$ cat src/rtl/layer_scan_ctrl_if.sv
// Signal bundle between the layer scan controller, the frame buffer RAM and
// the latch driver of the 8x8x8 LED cube.
interface layer_scan_ctrl_if;
    logic       enable;
    logic [5:0] rd_addr;
    logic [7:0] rd_data;
    logic       lat_start;
    logic [2:0] lat_idx;
    logic [7:0] lat_data;
    logic       lat_done;
    logic [7:0] layer_en;
    logic       frame_tick;
    logic       err;

    modport master (
        input  enable, rd_data, lat_done,
        output rd_addr, lat_start, lat_idx, lat_data, layer_en, frame_tick, err
    );

    modport slave (
        output enable, rd_data, lat_done,
        input  rd_addr, lat_start, lat_idx, lat_data, layer_en, frame_tick, err
    );
endinterface

$ cat src/rtl/layer_scan_ctrl.sv
// Layer scan controller: per layer, blanks the cube, loads the 8 row latches
// from the frame buffer through the start/done handshake, then shows the layer.
module layer_scan_ctrl #(
    parameter int DWELL_CYCLES = 1000,
    parameter int BLANK_CYCLES = 4,
    parameter int DONE_TIMEOUT = 15
) (
    input  logic              clk,
    input  logic              rst_n,
    layer_scan_ctrl_if.master bus
);

    localparam int CNT_MAX_A = (DWELL_CYCLES > BLANK_CYCLES) ? DWELL_CYCLES : BLANK_CYCLES;
    localparam int CNT_MAX   = (CNT_MAX_A > DONE_TIMEOUT) ? CNT_MAX_A : DONE_TIMEOUT;
    localparam int CNT_W     = $clog2(CNT_MAX + 1);

    localparam logic [CNT_W-1:0] CNT_ZERO    = {CNT_W{1'b0}};
    localparam logic [CNT_W-1:0] CNT_ONE     = CNT_W'(1);
    localparam logic [CNT_W-1:0] BLANK_LOAD  = CNT_W'(BLANK_CYCLES - 1);
    localparam logic [CNT_W-1:0] DWELL_LOAD  = CNT_W'(DWELL_CYCLES - 1);
    localparam logic [CNT_W-1:0] TIMEOUT_VAL = CNT_W'(DONE_TIMEOUT);

    typedef enum logic [2:0] {
        IDLE      = 3'd0,
        BLANK     = 3'd1,
        FETCH     = 3'd2,
        CAPTURE   = 3'd3,
        ISSUE     = 3'd4,
        WAIT_DONE = 3'd5,
        SHOW      = 3'd6
    } state_t;

    state_t           state_q, state_d;
    logic [2:0]       layer_q, layer_d;
    logic [2:0]       row_q, row_d;
    logic [CNT_W-1:0] cnt_q, cnt_d;
    logic [5:0]       rd_addr_q, rd_addr_d;
    logic             lat_start_q, lat_start_d;
    logic [2:0]       lat_idx_q, lat_idx_d;
    logic [7:0]       lat_data_q, lat_data_d;
    logic [7:0]       layer_en_q, layer_en_d;
    logic             frame_tick_q, frame_tick_d;
    logic             err_q, err_d;

    // Next-state logic; cnt_q counts down in BLANK/SHOW and up in WAIT_DONE.
    always_comb begin
        state_d    = state_q;
        layer_d    = layer_q;
        row_d      = row_q;
        cnt_d      = cnt_q;
        lat_idx_d  = lat_idx_q;
        lat_data_d = lat_data_q;
        err_d      = err_q;

        case (state_q)
            IDLE: begin
                layer_d = 3'd0;
                row_d   = 3'd0;
                if (bus.enable) begin
                    state_d = BLANK;
                    cnt_d   = BLANK_LOAD;
                end else begin
                    state_d = IDLE;
                end
            end
            BLANK: begin
                if (cnt_q == CNT_ZERO) begin
                    row_d   = 3'd0;
                    state_d = FETCH;
                end else begin
                    cnt_d = cnt_q - CNT_ONE;
                end
            end
            FETCH: begin
                state_d = CAPTURE;
            end
            CAPTURE: begin
                lat_data_d = bus.rd_data;
                lat_idx_d  = row_q;
                state_d    = ISSUE;
            end
            ISSUE: begin
                // A done pulse here belongs to no transfer we are waiting on.
                state_d = WAIT_DONE;
                cnt_d   = CNT_ONE;
            end
            WAIT_DONE: begin
                if (bus.lat_done || (cnt_q == TIMEOUT_VAL)) begin
                    if (!bus.lat_done) begin
                        err_d = 1'b1;
                    end else begin
                        err_d = err_q;
                    end
                    if (row_q == 3'd7) begin
                        state_d = SHOW;
                        cnt_d   = DWELL_LOAD;
                    end else begin
                        row_d   = row_q + 3'd1;
                        state_d = FETCH;
                    end
                end else begin
                    cnt_d = cnt_q + CNT_ONE;
                end
            end
            SHOW: begin
                if (cnt_q == CNT_ZERO) begin
                    if (bus.enable) begin
                        layer_d = layer_q + 3'd1;
                        state_d = BLANK;
                        cnt_d   = BLANK_LOAD;
                    end else begin
                        layer_d = 3'd0;
                        state_d = IDLE;
                    end
                end else begin
                    cnt_d = cnt_q - CNT_ONE;
                end
            end
            default: begin
                state_d = IDLE;
                layer_d = 3'd0;
                row_d   = 3'd0;
                cnt_d   = CNT_ZERO;
            end
        endcase
    end

    // Output next values are derived from the next state so every registered
    // output lines up with the state it belongs to.
    always_comb begin
        if (state_d == FETCH) begin
            rd_addr_d = {layer_d, row_d};
        end else begin
            rd_addr_d = rd_addr_q;
        end
        lat_start_d = (state_d == ISSUE);
        if (state_d == SHOW) begin
            layer_en_d = 8'd1 << layer_d;
        end else begin
            layer_en_d = 8'd0;
        end
        frame_tick_d = (state_d == SHOW) && (cnt_d == CNT_ZERO) && (layer_d == 3'd7);
    end

    // State and output registers with synchronous active-low reset.
    always_ff @(posedge clk) begin
        if (!rst_n) begin
            state_q      <= IDLE;
            layer_q      <= 3'd0;
            row_q        <= 3'd0;
            cnt_q        <= CNT_ZERO;
            rd_addr_q    <= 6'd0;
            lat_start_q  <= 1'b0;
            lat_idx_q    <= 3'd0;
            lat_data_q   <= 8'd0;
            layer_en_q   <= 8'd0;
            frame_tick_q <= 1'b0;
            err_q        <= 1'b0;
        end else begin
            state_q      <= state_d;
            layer_q      <= layer_d;
            row_q        <= row_d;
            cnt_q        <= cnt_d;
            rd_addr_q    <= rd_addr_d;
            lat_start_q  <= lat_start_d;
            lat_idx_q    <= lat_idx_d;
            lat_data_q   <= lat_data_d;
            layer_en_q   <= layer_en_d;
            frame_tick_q <= frame_tick_d;
            err_q        <= err_d;
        end
    end

    assign bus.rd_addr    = rd_addr_q;
    assign bus.lat_start  = lat_start_q;
    assign bus.lat_idx    = lat_idx_q;
    assign bus.lat_data   = lat_data_q;
    assign bus.layer_en   = layer_en_q;
    assign bus.frame_tick = frame_tick_q;
    assign bus.err        = err_q;

endmodule

$ cat src/flat_wrapper.sv
// flat-port wrapper written by rule: the top's interface ports become plain ports
module layer_scan_ctrl_flat 
#(
    parameter int DWELL_CYCLES = 1000,
    parameter int BLANK_CYCLES = 4,
    parameter int DONE_TIMEOUT = 15
)
  (clk, rst_n, bus_enable, bus_rd_data, bus_lat_done, bus_rd_addr, bus_lat_start, bus_lat_idx, bus_lat_data, bus_layer_en, bus_frame_tick, bus_err);
  layer_scan_ctrl_if bus_i ();
  input  logic clk;
  input  logic rst_n;
  input wire logic [$bits(bus_i.enable)-1:0] bus_enable;
  input wire logic [$bits(bus_i.rd_data)-1:0] bus_rd_data;
  input wire logic [$bits(bus_i.lat_done)-1:0] bus_lat_done;
  output wire logic [$bits(bus_i.rd_addr)-1:0] bus_rd_addr;
  output wire logic [$bits(bus_i.lat_start)-1:0] bus_lat_start;
  output wire logic [$bits(bus_i.lat_idx)-1:0] bus_lat_idx;
  output wire logic [$bits(bus_i.lat_data)-1:0] bus_lat_data;
  output wire logic [$bits(bus_i.layer_en)-1:0] bus_layer_en;
  output wire logic [$bits(bus_i.frame_tick)-1:0] bus_frame_tick;
  output wire logic [$bits(bus_i.err)-1:0] bus_err;
  assign bus_i.enable = bus_enable;
  assign bus_i.rd_data = bus_rd_data;
  assign bus_i.lat_done = bus_lat_done;
  assign bus_rd_addr = bus_i.rd_addr;
  assign bus_lat_start = bus_i.lat_start;
  assign bus_lat_idx = bus_i.lat_idx;
  assign bus_lat_data = bus_i.lat_data;
  assign bus_layer_en = bus_i.layer_en;
  assign bus_frame_tick = bus_i.frame_tick;
  assign bus_err = bus_i.err;
  layer_scan_ctrl #(.DWELL_CYCLES(DWELL_CYCLES), .BLANK_CYCLES(BLANK_CYCLES), .DONE_TIMEOUT(DONE_TIMEOUT)) u_core (.clk(clk), .rst_n(rst_n), .bus(bus_i));
endmodule
$ cat config.mk
export PLATFORM = ihp-sg13g2
export DESIGN_NAME = layer_scan_ctrl_flat
export DESIGN_NICKNAME = d
export VERILOG_FILES = /design/src/rtl/layer_scan_ctrl_if.sv /design/src/rtl/layer_scan_ctrl.sv /design/src/flat_wrapper.sv
export SDC_FILE = /design/constraint.sdc
export NUM_CORES = 1
export LEC_CHECK = 0
export BUFFER_PORTS_ARGS = -buffer_cell sg13g2_buf_4
export CAP_MARGIN = 20
export CORE_UTILIZATION = 45
export CTS_BUF_LIST = sg13g2_buf_8
export DETAILED_ROUTE_END_ITERATION = 10
export HOLD_SLACK_MARGIN = 0.06
export PLACE_DENSITY = 0.63
export SYNTH_ARGS = -nofsm -noshare
export SYNTH_HDL_FRONTEND = slang
export SYNTH_SLANG_ARGS = --single-unit
$ cat constraint.sdc
create_clock -name clk -period 2.12 [get_ports clk]
set_input_delay 0.106 -clock clk [delete_from_list [all_inputs] [get_ports clk]]
set_output_delay 0.106 -clock clk [all_outputs]
set_load 0.01 [all_outputs]
## Yosys cells after proc, flatten, opt, wreduce, memory -nomap -nowiden

Index checks and enable logic that the tools add are counted.

| word-level totals | value |
|---|---|
| flip-flop bits (word level) | 47 |
| latch bits | 0 |
| bits in writable memories | 0 |
| ROM bits | 0 |
| output and inout port bits | 28 |
| memories | 0 |

| operators by class | value |
|---|---|
| add/sub/neg operators | 4 |
| $mul | 0 |
| div/mod/pow operators | 0 |
| magnitude comparators | 0 |
| equality and inequality tests | 12 |
| shifts and indexed selects | 1 |
| muxes and demuxes | 19 |
| bitwise gates (word level) | 1 |
| reductions and logical operators | 11 |

Operators with widths:

| cell | count |
|---|---|
| one-hot mux 10 bit (6 select lines) | 1 |
| 2-to-1 mux 10 bit | 5 |
| 2-to-1 mux 3 bit | 9 |
| equality test 3 bit, second input constant | 7 |
| one-hot mux 3 bit (7 select lines) | 1 |
| logical NOT 10 bit | 2 |
| adder 10 x 1 -> 10 bit, second input constant | 1 |
| equality test 10 x 4 -> 1 bit, second input constant | 1 |
| subtractor 10 x 1 -> 10 bit, second input constant | 1 |
| equality test 3 x 2 -> 1 bit, second input constant | 3 |
| one-hot mux 3 bit (3 select lines) | 1 |
| << shifter 1 x 3 -> 8 bit, first input constant | 1 |
| adder 3 x 1 -> 3 bit, second input constant | 2 |
| one-hot mux 3 bit (2 select lines) | 1 |
| OR reduction 5 bit | 1 |
| OR reduction 4 bit | 1 |
| equality test 3 x 1 -> 1 bit, second input constant | 1 |
| logical NOT 3 bit | 1 |
| AND reduction 3 bit | 1 |
| logical AND 1 bit | 2 |
| AND reduction 2 bit | 1 |
| OR reduction 2 bit | 1 |
| logical OR 1 bit | 1 |
| 2-to-1 mux 1 bit | 1 |
| NOT 1 bit | 1 |

## Depth between registers and ports, before layout

Gate-level depths: netlist of the first run.

| depth | value |
|---|---|
| word-level depth | 7 |
| depth in mapped cells | 10 |

## Least setup slack after synthesis of the first run

OpenSTA, ideal clock, no wires.

| path | value |
|---|---|
| path kind | reg-to-reg |
| start | reg u_core.cnt_q[0] |
| end | reg u_core.frame_tick_q (netlist: u_core.bus.frame_tick) |
| arrival | 1.491 ns |
| path slack | 0.509 ns |
| cell stages (with the launch flop) | 10 |
| path buffers | 2 |
| period minus slack after synthesis | 1.611 ns |
| cells stage by stage | dfrbpq_1 buf_16 nor4_2 nand3_1 buf_4 or4_1 nand3_1 nand4_1 nor2_2 and4_1 |

| on the way | value |
|---|---|
| longest elaborated chain between the ends | 7 |
| elaborated cells between the ends (all ways) | 22 |
| those cells by class | add/sub (2); eq/ne (3); mux (12); reduce/logical (5) |

Ends and longest elaborated chain:

| element | RTL line | RTL |
|---|---|---|
| start: declaration | layer_scan_ctrl.sv:36 | `logic [CNT_W-1:0] cnt_q, cnt_d;` |
| start signal: assignment | layer_scan_ctrl.sv:163 | `cnt_q <= cnt_d;` |
| branches (longest 6 deep; another with subtractor 10 x 1 -> 10 bit) | -- |  |
| logical AND 1 bit * | layer_scan_ctrl.sv:142 | `frame_tick_d = (state_d == SHOW) && (cnt_d == CNT_ZERO) && (layer_d == 3'd7);` |
| end signal: assignment | layer_scan_ctrl.sv:169 | `frame_tick_q <= frame_tick_d;` |
| end: declaration | layer_scan_ctrl.sv:42 | `logic frame_tick_q, frame_tick_d;` |

Every way passes the cells marked *.
A chain may end at the register's enable or synchronous reset.

## Worst setup path after layout of the first run

Same ends and word-level chain as after synthesis.

==> results.toml, run 1 <==
[clocking]
hold_buffers = 0
cts_sinks = 47
postCtsSetupBuffers = 0
cts_tree = "done"
post_cts_resized = 0
cts_made_buffers = 9
cts_root_buf = "buf_8"
htree_num_levels = 3
clockBufferDepth = 2
clock_latency_ns = 0.17
cts.clk_slew.worst_paths_ns = 0.03

[global_route]
grt_pass1_vias = 2766
grt_max_degree = 9
antenna_found_initial = 0
grt.total_usage_pct = 7.37
grt_first_pass_wirelength_um = 17000
grt_overflow_total = 0

[setup_path]
critical_path_arrival_ns = 1.91
cp_top_family = "simple AND/OR/NAND/NOR gates"
ff2ff_path_depth = 7
cp_num_cells = 7
worst-path-buf-inv = 0
max_stage_delay_ns = 0.31
critPathRequiredTime_ns = 2.17
path_class = "reg -> reg"
path_max_fanout = 8
worstPathCellList = "or4_1 -> nor3_1 -> a22oi_1 -> a21oi_2 -> nand4_1 -> nor2_2 -> and4_1"
cp-start-kind = "register"
cp-end-kind = "register"
cp_slowest_cell = "or4_1"

[cells_and_area]
final_cell_mix = "dfrbpq_1 (47), tiehi (47), nor2_1 (44)"
nets = 463
drive_above_1_share_pct = 11.8
antenna_cells = 0
final_cells = 450
final_cell_area_um2 = 6230
syn_to_final_growth_pct = 20.3
utilization_pct = 55.0

[timing]
tns_ns = 0
worst_slew_pin_slew_ns = 0.341
finalSetupViolCount = 0
rsz0062_at_grt = "no"
fmax_mhz = 538
period_needed_ns = 1.86
drv_slew = 0
skew_ns = 0.00352
hold_ws_ns = 0.101
relSlewSlack_pct = 86.4
drv_fanout = 0
hold_viol = 0
setup_slack_ns = 0.263
period_share_pct = 87.6

[die]
initial_core_util_pct = 45.7
tapCellCount = 0
ioPinCount = 40
fp.dieW_um = 142
rows = 28
dieHeight_um = 142
die_area_um2 = 20300
coreArea_um2 = 11300

[logic_synthesis]
yosysWarningCount = 1
syn_inst = 351
synth_seq_cells = 47
seq_area_frac_synth_pct = 44.4
ys_types = 34
post_synth_instance_area_um2 = 5180
avgSynthCellArea_um2 = 14.8

[routing]
viasPerCell = 5.96
detail-route-antenna-nets = 0
drcViolationCount = 0
first_pass_iters = 4
wl_um = 10300
drt_iter0_drc = 140
route.detailed.wl_per_inst_um = 22.8
num_vias = 2684

[place]
place_congestion = 0.482
dp_slack_ns = 0.253
portBuffers = 39
dp_hpwl_um = 8280
place_inst = 440
dpl_cell_area_um2 = 6020

[power]
power_density_nw_per_um2 = 468
vdd_drop_max_mv = 5.29
power_leakage_nw = 346
power.total_mw = 2.92

[job]
max_cap_violations = 0

[worst_hold_path]
holdCritPathClass = "in -> reg"
holdPathStages = 3

[outcome]
status = "finished, final reports clean"
==> cell usage after synthesis <==
library cell	instances	area [um^2]
and2_1	18	163
buf_1	16	116
dfrbpq_1	47	2300
buf_2	1	9.07
nor4_2	1	21.8
nor2_1	44	319
inv_1	13	70.8
nand3_1	13	118
buf_4	3	43.5
a221oi_1	9	131
nor2b_1	8	72.6
a22oi_1	7	75.9
nand4_1	10	109
nor3_1	21	191
a21oi_2	1	14.5
tiehi	1	7.26
nor3_2	2	32.7
and3_1	2	25.4
nand2b_1	4	36.3
buf_16	1	45.4
a21o_1	5	63.5
nand2_1	30	218
nand3b_1	2	25.4
a21oi_1	35	318
or4_1	2	29.0
nor4_1	4	43.5
mux2_1	6	109
o21ai_1	31	281
nor2_2	1	10.9
or3_1	3	38.1
and4_1	2	29.0
xnor2_1	2	29.0
buf_8	2	47.2
or2_1	4	36.3
==> logic make-up after synthesis <==
logic type             after synthesis  share of synthesized area [%]
other                                1                          0.140
XOR/XNOR                             2                          0.560
buffers and inverters               36                           6.41
AND/OR/NAND/NOR                    171                           29.3
multiplexers                         6                           2.10
flip-flops                          47                           44.4
AO/OA/AOI/OAI                       88                           17.0
==> power by group <==
part,internal (mW),total (mW),switching [mW]
combinational,0.365,0.974,0.609
sequential,1.34,1.41,0.0746
clock,0.313,0.529,0.216
==> cell type report <==
type / count / area [um^2]
clock buffers: 9 / 212
clock inverters: 1 / 5.44
fillers: 657 / 5090
inverters: 13 / 70.8
multi-input cells: 267 / 2540
flip-flops and latches: 47 / 2300
tie cells: 47 / 341
repair buffers: 66 / 762
==> per-layer routing <==
layer	wire length, um	vias up	track usage (%)	part of all wire, %
Metal1	-	1433	-	-
Metal2	5080	1195	17.7	49
Metal3	4800	56	12.3	47
Metal4	389	0	0	3.8
Metal5	0	-	0	0
==> worst reg2reg max path, delay by kind of cell (launching register included) <==
kind / cells / stage delay (ns)
compound gates: 2 / 0.33
flops: 1 / 0.24
simple gates: 5 / 1.18
==> state kept, by name, summed over array words and instances, names as in the netlist <==
name / cells
u_core.bus.lat_idx: 3
u_core.state_q: 3
u_core.bus.layer_en: 8
u_core.row_q: 3
u_core.bus.err: 1
u_core.layer_q: 3
u_core.bus.frame_tick: 1
u_core.bus.lat_start: 1
u_core.bus.lat_data: 8
u_core.cnt_q: 10
u_core.bus.rd_addr: 6
==> worst paths after layout <==
kind,to,startpoint,slack [ns]
max reg2reg,u_core.bus.frame_tick,u_core.cnt_q[0],0.26
max,u_core.bus.frame_tick,u_core.cnt_q[0],0.26
min reg2reg,u_core.bus.rd_addr[0],u_core.bus.rd_addr[0],0.31
min,u_core.bus.lat_data[0],bus_rd_data[0],0.10
No activity file was read; power rests on OpenSTA's default activity.
==> inputs of run 2 (changes only) <==
--- a/config.mk
+++ b/config.mk
@@ -12,6 +12,7 @@
 export DETAILED_ROUTE_END_ITERATION = 10
 export HOLD_SLACK_MARGIN = 0.06
 export PLACE_DENSITY = 0.63
+export RECOVER_POWER = 50
 export SYNTH_ARGS = -nofsm -noshare
 export SYNTH_HDL_FRONTEND = slang
 export SYNTH_SLANG_ARGS = --single-unit
==> results.toml, run 2 (synthesis gave the netlist of run 1 again) <==
[outcome]
status = "finished, final reports clean"

[die]
coreArea_um2 = 11300
fp.dieW_um = 142
die_area_um2 = 20300
rows = 28
initial_core_util_pct = 45.7
dieHeight_um = 142
tapCellCount = 0
ioPinCount = 40

[timing]
skew_ns = 0.00396
period_needed_ns = 1.92
period_share_pct = 90.6
relSlewSlack_pct = 86.3
hold_viol = 0
drv_slew = 0
finalSetupViolCount = 0
drv_fanout = 0
tns_ns = 0
worst_slew_pin_slew_ns = 0.342
rsz0062_at_grt = "no"
setup_slack_ns = 0.200
fmax_mhz = 521

[job]
max_cap_violations = 0

[worst_hold_path]
hold_start = "bus_rd_data[0]"
holdPathStages = 3
worstHoldEndpoint = "u_core.bus.lat_data[0]"
holdCritPathClass = "in -> reg"

[clocking]
post_cts_resized = 0
htree_num_levels = 3
clock_latency_ns = 0.17
clockBufferDepth = 2
cts.clk_slew.worst_paths_ns = 0.03
hold_buffers = 0
cts_made_buffers = 9
cts_sinks = 47
cts_tree = "done"
postCtsSetupBuffers = 0
cts_root_buf = "buf_8"

[routing]
detail-route-antenna-nets = 0
drt_iter0_drc = 170
first_pass_iters = 4
drcViolationCount = 0
route.detailed.wl_per_inst_um = 23.0
num_vias = 2714
viasPerCell = 6.03
wl_um = 10300

[setup_path]
critPathRequiredTime_ns = 2.17
path_class = "reg -> reg"
critical_path_arrival_ns = 1.97
path_max_fanout = 8
r2r_slack_ns = 0.20
r2r-end = "u_core.bus.frame_tick"
ff2ff_path_depth = 7
cp-start-kind = "register"
r2r-start = "u_core.cnt_q[0]"
cp-end-kind = "register"

[place]
dpl_cell_area_um2 = 6020
portBuffers = 39
dp_slack_ns = 0.253
place_congestion = 0.482
dp_hpwl_um = 8280

[cells_and_area]
n_fill_cell = 661
largest_reg_flops = 10
nets = 463
syn_to_final_growth_pct = 19.5
final_cell_area_um2 = 6190
drive_above_1_share_pct = 5.33
top_register = "u_core.cnt_q"
final_cell_mix = "dfrbpq_1 (47), tiehi (47), nor2_1 (44)"
utilization_pct = 54.7
antenna_cells = 0

[global_route]
grt_pass1_vias = 2766
grt_first_pass_wirelength_um = 17000
grt_max_degree = 9
grt.total_usage_pct = 7.37
grt_overflow_total = 0
antenna_found_initial = 0

[power]
vdd_drop_max_mv = 5.24
power_density_nw_per_um2 = 469
power_leakage_nw = 342
[run 2: cell types whose count changed in the layout (fill, tap and decap cells not counted), sizes merged]
cell / delta
buf: -23
dlygate4sd2: +23
[run 2: per-stage QoR]
stage	hold slack (ns)	cells	power, mW
6_report	0.102	450	2.90
3_3_place_gp	0.277	440	2.39
5_1_grt	0.0898	450	3.08
4_1_cts	0.0912	450	2.92
2_1_floorplan	0.191	397	2.17
3_5_place_dp	0.282	440	2.38
[run 2: worst max-delay path by stage]
stage / cells past startpoint / end / from / slack (ns)
after floorplan: 9 / u_core.bus.frame_tick / u_core.cnt_q[0] / 0.51
after global placement: 7 / u_core.bus.frame_tick / u_core.cnt_q[0] / 0.25
after detailed placement: 7 / u_core.bus.frame_tick / u_core.cnt_q[0] / 0.25
after CTS: 7 / u_core.bus.frame_tick / u_core.cnt_q[0] / 0.24
after global routing: 7 / u_core.bus.frame_tick / u_core.cnt_q[0] / 0.10
final: 7 / u_core.bus.frame_tick / u_core.cnt_q[0] / 0.20
[run 2: critical path: stages, from the launching register on]
cell and delay [ns]:
dfrbpq_1 0.24, or4_1 0.31, nor3_1 0.30, a22oi_1 0.19, a21oi_1 0.15, nand4_1 0.31
nor2_2 0.14, and4_1 0.17
[run 2: cell type report]
cell class | instances | area, um^2 | share of cell area (%)
repair buffers | 66 | 726 | 11.7
clock inverters | 1 | 5.44 | 0.0879
tie cells | 47 | 341 | 5.51
clock buffers | 9 | 212 | 3.43
multi-input cells | 267 | 2530 | 40.9
inverters | 13 | 70.8 | 1.14
flip-flops and latches | 47 | 2300 | 37.2
[run 2: routing by layer]
| metal | vias up | part of all wire, % | GRT usage, % | routed length (um) |
|---|---|---|---|---|
| Metal5 | - | 0.28 | 0 | 29 |
| Metal1 | 1430 | - | - | - |
| Metal2 | 1228 | 50 | 17.7 | 5190 |
| Metal4 | 2 | 2.9 | 0 | 296 |
| Metal3 | 54 | 47 | 12.3 | 4820 |
[run 2: power breakdown]
group	internal (mW)	switching, mW
combinational	0.357	0.607
sequential	1.34	0.0723
clock	0.313	0.214
total	2.01	0.893
